File: src/rtl/mips_rf_pkg.sv
// Shared register-file types: index/data widths, the hard-wired zero register
// and the packed writeback entry held in the queue.
package mips_rf_pkg;

    localparam int ADDR_W = 5;
    localparam int DATA_W = 32;

    localparam logic [ADDR_W-1:0] ZERO_REG = 5'd0;

    typedef struct packed {
        logic [ADDR_W-1:0] dst;
        logic [DATA_W-1:0] data;
    } wb_entry_t;

endpackage

File: src/rtl/rf_fwd_match.sv
// Forwarding lookup over the pending writes: the output stage plus every live
// FIFO slot. Later (younger) matches overwrite earlier ones, so the youngest
// pending value for the requested register is returned. Register 0 never hits.
module rf_fwd_match #(
    parameter int DEPTH  = 4,
    parameter int DATA_W = 32,
    parameter int ADDR_W = 5
) (
    input  logic [ADDR_W-1:0]        lookup_reg,
    input  logic [ADDR_W-1:0]        ent_reg  [DEPTH],
    input  logic [DATA_W-1:0]        ent_data [DEPTH],
    input  logic [$clog2(DEPTH)-1:0] head_ptr,
    input  logic [$clog2(DEPTH):0]   occupancy,
    input  logic                     out_valid,
    input  logic [ADDR_W-1:0]        out_reg,
    input  logic [DATA_W-1:0]        out_data,
    output logic                     fwd_hit,
    output logic [DATA_W-1:0]        fwd_data
);
    import mips_rf_pkg::*;

    localparam int PTR_W = $clog2(DEPTH);

    logic [PTR_W-1:0] idx;

    // Oldest-to-youngest scan: output stage first, then head .. tail-1.
    always_comb begin
        fwd_hit  = 1'b0;
        fwd_data = '0;
        idx      = head_ptr;
        if (lookup_reg != '0) begin
            if (out_valid && (out_reg == lookup_reg)) begin
                fwd_hit  = 1'b1;
                fwd_data = out_data;
            end
            for (int k = 0; k < DEPTH; k++) begin
                idx = head_ptr + PTR_W'(k);
                if (((PTR_W+1)'(k) < occupancy) && (ent_reg[idx] == lookup_reg)) begin
                    fwd_hit  = 1'b1;
                    fwd_data = ent_data[idx];
                end
            end
        end
    end

endmodule

File: src/rtl/rf_writeback_queue.sv
// Writeback queue feeding the register file write port. Requests are buffered
// in a small circular FIFO and issued one per cycle into registered rf_* outputs
// that stay stable across the register file's negedge write. Two forwarding
// ports let decode see values that have not reached the register file yet.
module rf_writeback_queue #(
    parameter int DEPTH  = 4,
    parameter int DATA_W = 32,
    parameter int ADDR_W = 5
) (
    input  logic                     clk,
    input  logic                     rst_n,
    input  logic                     wb_valid,
    output logic                     wb_ready,
    input  logic [ADDR_W-1:0]        wb_reg,
    input  logic [DATA_W-1:0]        wb_data,
    input  logic                     drain_en,
    input  logic                     flush,
    output logic                     rf_write_enable,
    output logic [ADDR_W-1:0]        rf_write_register,
    output logic [DATA_W-1:0]        rf_in_data,
    input  logic [ADDR_W-1:0]        fwd_reg1,
    input  logic [ADDR_W-1:0]        fwd_reg2,
    output logic                     fwd_hit1,
    output logic                     fwd_hit2,
    output logic [DATA_W-1:0]        fwd_data1,
    output logic [DATA_W-1:0]        fwd_data2,
    output logic [$clog2(DEPTH):0]   pending_count,
    output logic                     empty,
    output logic                     full
);
    import mips_rf_pkg::*;

    localparam int PTR_W = $clog2(DEPTH);

    logic [PTR_W-1:0]  rd_ptr;
    logic [PTR_W-1:0]  wr_ptr;
    logic [PTR_W:0]    count;
    wb_entry_t         mem [DEPTH];
    logic [ADDR_W-1:0] ent_reg  [DEPTH];
    logic [DATA_W-1:0] ent_data [DEPTH];
    logic              push_acc;
    logic              pop_go;

    assign full          = (count == (PTR_W+1)'(DEPTH));
    assign empty         = (count == '0);
    assign wb_ready      = !full;
    assign pending_count = count;

    // Writes to $zero complete the handshake but are never stored.
    assign push_acc = wb_valid && wb_ready && (wb_reg != ZERO_REG);
    assign pop_go   = drain_en && !empty;

    // Control state and the issued-write registers; flush beats push and pop.
    always_ff @(posedge clk or negedge rst_n) begin
        if (!rst_n) begin
            rd_ptr            <= '0;
            wr_ptr            <= '0;
            count             <= '0;
            rf_write_enable   <= 1'b0;
            rf_write_register <= '0;
            rf_in_data        <= '0;
        end else if (flush) begin
            rd_ptr          <= '0;
            wr_ptr          <= '0;
            count           <= '0;
            rf_write_enable <= 1'b0;
        end else begin
            if (push_acc) begin
                wr_ptr <= wr_ptr + PTR_W'(1);
            end
            if (pop_go) begin
                rd_ptr            <= rd_ptr + PTR_W'(1);
                rf_write_enable   <= 1'b1;
                rf_write_register <= mem[rd_ptr].dst;
                rf_in_data        <= mem[rd_ptr].data;
            end else begin
                rf_write_enable <= 1'b0;
            end
            case ({push_acc, pop_go})
                2'b10:   count <= count + (PTR_W+1)'(1);
                2'b01:   count <= count - (PTR_W+1)'(1);
                default: count <= count;
            endcase
        end
    end

    // FIFO storage; slots are only meaningful while covered by count.
    always_ff @(posedge clk) begin
        if (push_acc && !flush) begin
            mem[wr_ptr] <= '{dst: wb_reg, data: wb_data};
        end
    end

    // Split the stored entries into per-field arrays for the lookup blocks.
    always_comb begin
        for (int i = 0; i < DEPTH; i++) begin
            ent_reg[i]  = mem[i].dst;
            ent_data[i] = mem[i].data;
        end
    end

    rf_fwd_match #(
        .DEPTH  (DEPTH),
        .DATA_W (DATA_W),
        .ADDR_W (ADDR_W)
    ) u_fwd1 (
        .lookup_reg (fwd_reg1),
        .ent_reg    (ent_reg),
        .ent_data   (ent_data),
        .head_ptr   (rd_ptr),
        .occupancy  (count),
        .out_valid  (rf_write_enable),
        .out_reg    (rf_write_register),
        .out_data   (rf_in_data),
        .fwd_hit    (fwd_hit1),
        .fwd_data   (fwd_data1)
    );

    rf_fwd_match #(
        .DEPTH  (DEPTH),
        .DATA_W (DATA_W),
        .ADDR_W (ADDR_W)
    ) u_fwd2 (
        .lookup_reg (fwd_reg2),
        .ent_reg    (ent_reg),
        .ent_data   (ent_data),
        .head_ptr   (rd_ptr),
        .occupancy  (count),
        .out_valid  (rf_write_enable),
        .out_reg    (rf_write_register),
        .out_data   (rf_in_data),
        .fwd_hit    (fwd_hit2),
        .fwd_data   (fwd_data2)
    );

endmodule

File: config.mk
export PLATFORM = ihp-sg13g2
export DESIGN_NAME = rf_writeback_queue
export DESIGN_NICKNAME = d
export VERILOG_FILES = /design/src/rtl/mips_rf_pkg.sv /design/src/rtl/rf_fwd_match.sv /design/src/rtl/rf_writeback_queue.sv
export SDC_FILE = /design/constraint.sdc
export NUM_CORES = 1
export LEC_CHECK = 0
export ABC_CLOCK_PERIOD_IN_PS = 3450
export BUFFER_PORTS_ARGS = -buffer_cell sg13g2_buf_2
export CAP_MARGIN = 10
export CORE_ASPECT_RATIO = 0.7
export CORE_MARGIN = 20
export CORE_UTILIZATION = 67
export CTS_BUF_LIST = sg13g2_buf_4
export DETAILED_ROUTE_END_ITERATION = 16
export MAX_ROUTING_LAYER = Metal4
export PLACE_DENSITY = 0.95
export SETUP_SLACK_MARGIN = 0.02
export SYNTH_ARGS = -nofsm -noshare
export SYNTH_HDL_FRONTEND = slang
export SYNTH_SLANG_ARGS = --single-unit
File: constraint.sdc
create_clock -name clk -period 3.45 [get_ports clk]
set_clock_uncertainty 0.2 [all_clocks]
set_input_delay 0.345 -clock clk [delete_from_list [all_inputs] [get_ports clk]]
set_output_delay 0.345 -clock clk [all_outputs]
set_load 0.05 [all_outputs]
Word-level counts from Yosys, hierarchy flattened:

Memory sizes are Yosys's and may differ from the RTL's. A register that Yosys moved wholly into a read port is not among the register bits.
Cells that the tools add are included.

* input bits: 52
* word-level logic and storage cells: 121
* output and inout bits: 110
* memories kept: 1
* register bits after elaboration: 8
* memory bits (writable): 148

Memories
* mem: words 4, width 37, read ports 5, clocked after memory_dff 1, wr ports 1, line rf_writeback_queue.sv:38 `wb_entry_t mem [DEPTH];`

* magnitude comparators: 8
* bitwise logic cells: 5
* multiplexer cells: 58
* add/sub/neg operators: 6
* equal/unequal tests: 13
* reductions and logical operators: 26

Operator list (number)
* 32-bit 2-to-1 mux: 20
* 32-bit binary-select mux with 2-bit select: 4
* 5-bit == test: 10
* 5-bit binary-select mux with 2-bit select: 4
* 5-bit 2-to-1 mux: 8
* 1-bit 2-to-1 mux: 16
* 5-bit nonzero test: 3
* 1-bit logical AND: 14
* 3-bit greater-or-equal comparator (second input constant): 4
* 2-bit inverter with 3-bit output: 4
* 2-bit 2-to-1 mux: 4
* 1-bit by 3-bit < comparator with 1-bit output (first input constant): 2
* 2-bit by 3-bit < comparator with 1-bit output (first input constant): 2
* 3-bit one-hot mux with 2 select lines: 1
* 2-bit by 1-bit adder with 2-bit output (second input constant): 2
* 2-bit adder (second input constant): 2
* 1-bit zero test: 4
* 2-bit nonzero test: 2
* 3-bit by 1-bit adder with 3-bit output (second input constant): 1
* 3-bit == test (second input constant): 1
* 3-bit zero test: 1
* 3-bit 2-to-1 mux: 1
* 3-bit nonzero test: 1
* 3-bit by 1-bit subtractor with 3-bit output (second input constant): 1
* other kinds (4): 4

Depth between registers and ports, before layout:

Gate-level depths: netlist of the first run.

* word-level depth: 11
* gate-level depth with buffers: 13
* gate-level depth less buffers: 7

By module:

Synthesis of the first run repeated with hierarchy kept, for this count alone.

* cells, all modules: 2015
* area total of the unflattened synthesis: 34356.7 sq um

By module, submodules not included
* rf_fwd_match: cells an instance 757, sequential area each 0.0 sq um, area an instance 9522.5 sq um, times used 2
* rf_writeback_queue: cells an instance 501, sequential area each 9454.8 sq um, area an instance 15311.7 sq um, times used 1

Worst setup path after synthesis of the first run:

OpenSTA, ideal clock, no wires.

* kind: register -> output
* start: register count[2] (netlist: pending_count[2])
* end: output port fwd_data2[10]
* slack: 1.062 ns
* required time: 2.905 ns
* arrival time: 1.843 ns
* cell stages (with the launch flop): 13
* path through: dfrbpq_1 -> buf_2 -> nor2_1 -> buf_2 -> nand2b_2 -> inv_1 -> nor3_2 -> buf_8 -> nor2_2 -> buf_16 -> buf_16 -> a221oi_1 -> o21ai_1

* longest elaborated chain between the ends: 7
* elaborated cells on any way between the ends: 13
* classes of those cells: 4 x order compare; 5 x mux; 4 x reduce/logical

RTL lines
* start, declared: line rf_writeback_queue.sv:37 `logic [PTR_W:0] count;`
* start signal, assigned: line rf_writeback_queue.sv:80 `2'b10: count <= count + (PTR_W+1)'(1);`
* start signal, assigned: line rf_writeback_queue.sv:81 `2'b01: count <= count - (PTR_W+1)'(1);`
* start signal, assigned: line rf_writeback_queue.sv:82 `default: count <= count;`
* 1-bit by 3-bit < comparator with 1-bit output: line rf_fwd_match.sv:38 `if (((PTR_W+1)'(k) < occupancy) && (ent_reg[idx] == lookup_reg)) begin`
* 1-bit logical AND: line rf_fwd_match.sv:38
* 32-bit 2-to-1 mux (3 in a row): line rf_fwd_match.sv:38
* 32-bit 2-to-1 mux *: line rf_fwd_match.sv:38
* 32-bit 2-to-1 mux *: line rf_fwd_match.sv:31 `if (lookup_reg != '0) begin`
* end, declared: line rf_writeback_queue.sv:26 `output logic [DATA_W-1:0] fwd_data2,`

Mark *: on every way between the ends. The rest lies on a longest branch, timed or not.

Worst setup path in the final report of the first run:

* start: register rd_ptr[0]
* end: output port fwd_data2[1]

* longest elaborated chain between the ends: 11
* elaborated cells on any way between the ends: 44
* classes of those cells: 3 x add/sub; 4 x eq/ne; 29 x mux; 4 x bitwise; 4 x reduce/logical

RTL lines
* start, declared: line rf_writeback_queue.sv:35 `logic [PTR_W-1:0] rd_ptr;`
* start signal, assigned: line rf_writeback_queue.sv:72 `rd_ptr <= rd_ptr + PTR_W'(1);`
* 2-bit by 1-bit adder with 2-bit output / 2-bit inverter with 3-bit output (equally long branches): line rf_fwd_match.sv:37, rf_fwd_match.sv:38, rf_fwd_match.sv:40
* 2-bit inverter with 3-bit output (not written as such) / 5-bit binary-select mux with 2-bit select (equally long branches): line rf_fwd_match.sv:38, rf_fwd_match.sv:40
* 5-bit binary-select mux with 2-bit select / 5-bit 2-to-1 mux (equally long branches): line rf_fwd_match.sv:38
* 5-bit 2-to-1 mux (not written as such): line rf_fwd_match.sv:38
* 5-bit 2-to-1 mux (not written as such) / 5-bit == test (equally long branches): line rf_fwd_match.sv:38
* 5-bit == test / 1-bit logical AND (equally long branches): line rf_fwd_match.sv:38
* 1-bit logical AND / 32-bit 2-to-1 mux (equally long branches): line rf_fwd_match.sv:38
* 32-bit 2-to-1 mux (2 in a row): line rf_fwd_match.sv:38
* 32-bit 2-to-1 mux *: line rf_fwd_match.sv:38
* 32-bit 2-to-1 mux *: line rf_fwd_match.sv:31

Mark *: on every way between the ends. The rest lies on a longest branch, timed or not. The select of a mux whose other input is x is not followed.

==> flow_summary_export.csv, run 1 <==
group,metric,value,unit
status,run_status,"complete, but fails checks",
status,violations,"fanout limit",
timing,period_minus_slack,3.35,ns
pwr,cellPowerDensity,279,mW/mm^2
clock_network,cts-htree-levels,5,
clock_network,max-clock-path-buffers,3,
logic_synthesis,ys_seq_area_frac,0.354,
die,taps,0,
detailed_routing,routedWlPerCell,40.0,um
setup_path,critPathMaxFanout,8,
logic_synthesis,synthTopCellsByArea,"dfrbpq_1, mux4_1, mux2_1, buf_2, o21ai_1",
timing,drv_fanout,1,
global_route,grt_usage,0.186,
detailed_routing,drt.antenna.violating_nets,0,
min_path,hold_path_class,"input pin to flip-flop",
die,fp-row-count,43,
clock_network,ctsRootBufferMaster,"buf_4",
logic_synthesis,synth.distinct_cells,39,
pwr,p_leak,0.847,uW
timing,final_hold_viol_count,0,
cells_and_area,stdcell_area,0.0287,mm^2
detailed_routing,drc_errors,0,
cells_and_area,fin_nets,1595,
place,dp_hpwl,46900,um
timing,final-setup-viol-count,0,
detailed_routing,drt_iter0_drc,1576,
pwr,p_clk_frac,0.136,
die,die-area,0.0576,mm^2
place,place.gp.congestion,0.695,
pwr,internal_power,5660,uW
logic_synthesis,yosysTopAreaCell,"dfrbpq_1",
detailed_routing,dr.pass1.iters,5,
die,fp.dieH,207,um
pwr,p_switching,2340,uW
timing,fin_crit_sh,0.972,
global_route,grt_max_degree,17,
timing,max_freq,0.298,GHz
die,io_pins,162,
setup_path,critical_path_required,2.90,ns
cells_and_area,layout-drive-gt1-share,0.169,
detailed_routing,viasPerCell,7.84,
timing,drv_slew,0,
global_route,antenna_found_initial,0,
die,core-area,0.0387,mm^2
setup_path,setup.worst_path.start_class,"flip-flop",
detailed_routing,via_count,12100,
detailed_routing,wl,61600,um
logic_synthesis,yosysMostFrequentCell,"mux2_1",
cells_and_area,instances_no_fill,1542,
setup_path,cp.arrival,2.81,ns
cells_and_area,diodes,0,
clock_network,clkTransAtPathRegs,0.05,ns
pwr,pwr-share-comb,0.286,
cells_and_area,area_growth,7.43,%
job,cap_viol_max_count,0,
place,postPlaceCellArea,0.0271,mm^2
timing,slew_headroom,0.742,
logic_synthesis,ys.warnings.count,1,
global_route,grt_first_pass_wirelength,90500,um
timing,worst_pin_slew,0.648,ns
place,dp_cells,1443,
clock_network,numClockSinks,193,
pwr,p_sw_frac,0.292,
pwr,ir_worst_vdd,3.36,mV
clock_network,cts_tree,"built",
cells_and_area,fin_util,0.741,
timing,rsz0062_at_grt,"false",
setup_path,crit_type,"flip-flop to output port",
logic_synthesis,yosys_register_bits,193,
global_route,grt_pass1_vias,11800,
die,die_width,279,um
clock_network,clock_latency,0.41,ns
logic_synthesis,synth-main-ff-cell,"dfrbpq_1",
logic_synthesis,avgSynthCellArea,21.2,um^2
die,initial_core_util,0.689,
logic_synthesis,synth_top_area_frac,0.354,
setup_path,cp-end-kind,"output port",
logic_synthesis,synthCells,1258,
place,portBuffers,161,
timing,finalSetupTns,0,ns
global_route,grt_overflow_total,0,
pwr,seq_power_share,0.578,
logic_synthesis,synthTopCellsByCount,"mux2_1, dfrbpq_1, mux4_1",
logic_synthesis,synth_area,0.0267,mm^2
clock_network,cts-buffers-inserted,49,
path summary, 6_finish.rpt:
check | from | to | slack (ns) | depth (start not counted)
setup / recovery | rd_ptr[0] | fwd_data2[1] | 0.1 | 12
hold / removal | wb_valid | wr_ptr[0] | 0.05 | 4
setup reg to reg | pending_count[1] | mem[2][11] | 1.16 | 9
hold reg to reg | rf_in_data[2] | rf_in_data[2] | 0.15 | 1
max in group asynchronous | rst_n | rf_in_data[18] | 1.87 | 5
min in group asynchronous | rst_n | pending_count[2] | 0.30 | 2
state kept, by name, indices dropped and copies added, names as in the netlist:
name	count
mem	148
rf_in_data	32
rf_write_register	5
pending_count	3
rd_ptr	2
wr_ptr	2
rf_write_enable	1
cell families after synthesis:
| kind of cell | Yosys count | share of synthesized area |
|---|---|---|
| flip-flops | 193 | 0.354 |
| multiplexers | 342 | 0.343 |
| other | 1 | 0.000272 |
| buffers and inverters | 293 | 0.124 |
| AND/OR/NAND/NOR | 105 | 0.0386 |
| XOR/XNOR | 57 | 0.0310 |
| AO/OA/AOI/OAI | 267 | 0.109 |
cell type report:
class,instances,area (um^2)
Multi-Input combinational cell,771,13900
Tie cell,148,1070
Inverter,5,30.8
Clock inverter,1,5.44
Fill cell,1501,10000
Clock buffer,49,711
Timing Repair Buffer,375,3480
Sequential cell,193,9460
metrics by stage:
step / hold slack (ns) / power, uW / setup WS [ns]
finish: 0.0530 / 8000 / 0.0964
floorplan: 0.166 / 6410 / 1.06
global placement: 0.141 / 6690 / 0.507
global route: 0.0237 / 8250 / 0.0265
CTS: 0.0392 / 7920 / 0.0202
detailed placement: 0.138 / 6830 / 0.376
critical path: stages, from the launching register on:
cell and delay, ns:
dfrbpq_2 0.27, buf_2 0.20, buf_1 0.17, mux4_1 0.29, xnor2_1 0.12, and2_1 0.10, and4_1 0.11, nor3_1 0.19
buf_1 0.26, buf_1 0.27, o21ai_1 0.14, o21ai_1 0.12, buf_2 0.18
metal layers:
| metal | wire length [um] | global-route usage |
|---|---|---|
| Metal4 | 5310 | 0.00977 |
| Metal2 | 28600 | 0.320 |
| Metal3 | 27700 | 0.219 |
| Metal5 | 0 | - |
cell usage in the layout, fill, tap and decap left out, types with 2 or more instances in the layout:
| cell | count |
|---|---|
| mux2_1 | 194 |
| dfrbpq_1 | 192 |
| buf_2 | 188 |
| tiehi | 148 |
| mux4_1 | 147 |
| buf_1 | 144 |
| o21ai_1 | 130 |
| a221oi_1 | 64 |
| a22oi_1 | 64 |
| buf_4 | 49 |
| xnor2_1 | 39 |
| dlygate4sd3_1 | 39 |
| or2_1 | 34 |
| xor2_1 | 18 |
| nor2_1 | 8 |
| nand3_1 | 8 |
| nor4_1 | 7 |
| nor2_2 | 7 |
| nand2_1 | 7 |
| nand4_1 | 6 |
| nor3_1 | 6 |
| a21oi_1 | 6 |
| inv_1 | 4 |
| nand3b_1 | 4 |
| nor2b_1 | 4 |
| buf_8 | 4 |
| nor3_2 | 3 |
| nand2b_1 | 3 |
| and2_1 | 2 |
| inv_2 | 2 |
power groups by stage:
stage	clock, uW	combinational (uW)	sequential (uW)
floorplan	0	1890	4520
global placement	0	2140	4560
detailed placement	0	2210	4620
CTS	1080	2250	4590
global route	1170	2390	4690
finish	1090	2290	4620
what timing repair did:
| action | in CTS | in global routing |
|---|---|---|
| hold buffers | 39 | 0 |
| endpoints found under the hold margin | 152 | 0 |
| pin swaps | 2 | 6 |
| setup endpoints to repair | 30 | 64 |
| resized for setup | 3 | 16 |
| setup buffers | 0 | 10 |
Note: power is estimated with default switching activity, not from simulation.
==> inputs of run 2 (changes only) <==
--- a/config.mk
+++ b/config.mk
@@ -15,6 +15,7 @@
 export DETAILED_ROUTE_END_ITERATION = 16
 export MAX_ROUTING_LAYER = Metal4
 export PLACE_DENSITY = 0.95
+export REMOVE_ABC_BUFFERS = 1
 export SETUP_SLACK_MARGIN = 0.02
 export SYNTH_ARGS = -nofsm -noshare
 export SYNTH_HDL_FRONTEND = slang
==> constraint.sdc (replaced) <==
create_clock -name clk -period 3.45 [get_ports clk]
set_clock_uncertainty 0.2 [all_clocks]
set_input_delay 0.69 -clock clk [delete_from_list [all_inputs] [get_ports clk]]
set_output_delay 0.69 -clock clk [all_outputs]
set_load 0.05 [all_outputs]
==> flow_summary_export.csv, run 2 (synthesis results as in run 1) <==
group,metric,value,unit
cells_and_area,final_cell_mix,"buf_2, mux2_1, dfrbpq_1",
global_route,grt_usage,0.179,
global_route,grt_first_pass_wirelength,87100,um
place,dp_hpwl,45300,um
timing,drv_slew,0,
global_route,grt_pass1_vias,11600,
detailed_routing,drt_iter0_drc,1015,
setup_path,cp-end-kind,"output port",
clock_network,clock_latency,0.42,ns
setup_path,cp.arrival,2.46,ns
die,taps,0,
cells_and_area,instances_no_fill,1524,
clock_network,cts_tree,"built",
detailed_routing,wl,59300,um
global_route,antenna_found_initial,0,
timing,drv_fanout,1,
timing,max_freq,0.298,GHz
timing,slew_headroom,0.765,
timing,worst_pin_slew,0.588,ns
place,dpl_worst_slack,0.107,ns
detailed_routing,drc_errors,0,
setup_path,critPathSlowestCell,"nand4_1",
cells_and_area,area_growth,6.81,%
timing,fin_crit_sh,0.972,
detailed_routing,routedWlPerCell,38.9,um
cells_and_area,layout-drive-gt1-share,0.207,
timing,final_hold_viol_count,0,
clock_network,cts_hold_buf,0,
setup_path,critPathMaxStageDelay,0.27,ns
cells_and_area,diodes,0,
place,place.gp.congestion,0.688,
cells_and_area,final_common_cell,"buf_2",
pwr,total_power,7960,uW
min_path,hold_path_class,"flip-flop to flip-flop",
detailed_routing,drt.antenna.violating_nets,0,
clock_network,numClockSinks,193,
clock_network,max-clock-path-buffers,3,
status,run_status,"complete, but fails checks",
cells_and_area,stdcell_area,0.0285,mm^2
setup_path,path_cells,"buf_4 -> buf_4 -> mux4_1 -> xnor2_1 -> nand4_1 -> nor4_2 -> buf_2 -> buf_8 -> buf_4 -> a22oi_1 -> o21ai_1 -> buf_2",
place,postPlaceCellArea,0.0272,mm^2
detailed_routing,viasPerCell,7.68,
cells_and_area,regMostFlops,"mem",
die,fp.dieH,207,um
cells_and_area,largest_reg_flops,148,
detailed_routing,dr.pass1.iters,5,
global_route,grt_max_degree,17,
cells_and_area,fin_nets,1577,
clock_network,clkTransAtPathRegs,0.05,ns
setup_path,critical_path_required,2.56,ns
clock_network,cts-buffers-inserted,49,
setup_path,critPathMaxFanout,8,
clock_network,cts-htree-levels,5,
cells_and_area,largestRegisters,"mem x148, rf_in_data x32, rf_write_register x5",
pwr,cellPowerDensity,279,mW/mm^2
die,die_width,279,um
die,fp-row-count,43,
job,cap_viol_max_count,0,
setup_path,path_common_cell,"buf_4",
pwr,ir_worst_vdd,7.38,mV
status,violations,"fanout limit",
place,portBuffers,161,
die,core-area,0.0387,mm^2
setup_path,setup.worst_path.start_class,"flip-flop",
die,io_pins,162,
detailed_routing,via_count,11700,
pwr,p_leak,0.862,uW
timing,setup_ws,0.0965,ns
die,initial_core_util,0.689,
place,dp_cells,1446,
timing,final-setup-viol-count,0,
timing,period_minus_slack,3.35,ns
die,die-area,0.0576,mm^2
setup_path,crit_type,"flip-flop to output port",
global_route,grt_overflow_total,0,
clock_network,ctsRootBufferMaster,"buf_4",
-- run 2: changes by cell type in the layout (fill, tap and decap cells not counted), moves of 3 or more --
cell / delta
nor3_2: +4
dlygate4sd3_1: -39
nor3_1: -4
buf_2: +19
buf_4: +28
buf_1: -29
buf_8: +3
-- run 2: timing repair --
action                     in CTS  in global routing
setup endpoints to repair      66                 65
setup buffers                   7                 21
gates resized for setup        40                 43
pin swaps                       6                 12
-- run 2: cell type report --
class	instances	area, um^2
clock buffers	49	711
clock inverters	1	5.44
fillers	1484	10200
inverters	5	30.8
multi-input cells	771	13900
flip-flops and latches	193	9460
tie cells	148	1070
repair buffers	357	3280
-- run 2: final timing paths --
kind                                  start          endpoint  slack, ns  depth (start not counted)
min                          rf_in_data[29]    rf_in_data[29]       0.15                          1
max in group asynchronous             rst_n    rf_in_data[29]       2.01                          4
max reg2reg                pending_count[2]        mem[2][28]       1.15                          9
min in group asynchronous             rst_n  pending_count[1]       0.28                          1
max                               rd_ptr[1]      fwd_data1[8]        0.1                         12
min reg2reg                  rf_in_data[29]    rf_in_data[29]       0.15                          1
-- run 2: layer usage --
layer / track usage / routed length (um) / vias to the layer above
Metal1: - / - / 5388
Metal2: 0.305 / 27900 / 5546
Metal3: 0.212 / 27100 / 775
Metal4: 0.00879 / 4320 / 0
Metal5: - / 0 / -
-- run 2: metrics by stage --
stage               hold WS, ns  utilization  TNS, ns
global placement          0.134        0.704        0
CTS                       0.150        0.727        0
finish                    0.150        0.736        0
detailed placement        0.136        0.704        0
global route              0.165        0.736   -0.345
floorplan                 0.129            -  -326.52
-- run 2: worst max-delay path: cells and delay by family, from the launching register on --
| kind | cells | cell delay, ns |
|---|---|---|
| AND/OR/NAND/NOR | 2 | 0.48 |
| buffers and inverters | 6 | 0.85 |
| flip-flops | 1 | 0.26 |
| multiplexers | 1 | 0.15 |
| XOR/XNOR | 1 | 0.14 |
| AO/OA/AOI/OAI | 2 | 0.16 |
-- run 2: power breakdown --
group	total [uW]	internal, uW	switching (uW)
Sequential	4590	3980	607
Clock	1090	522	565
Combinational	2290	1150	1140
Total	7960	5650	2310
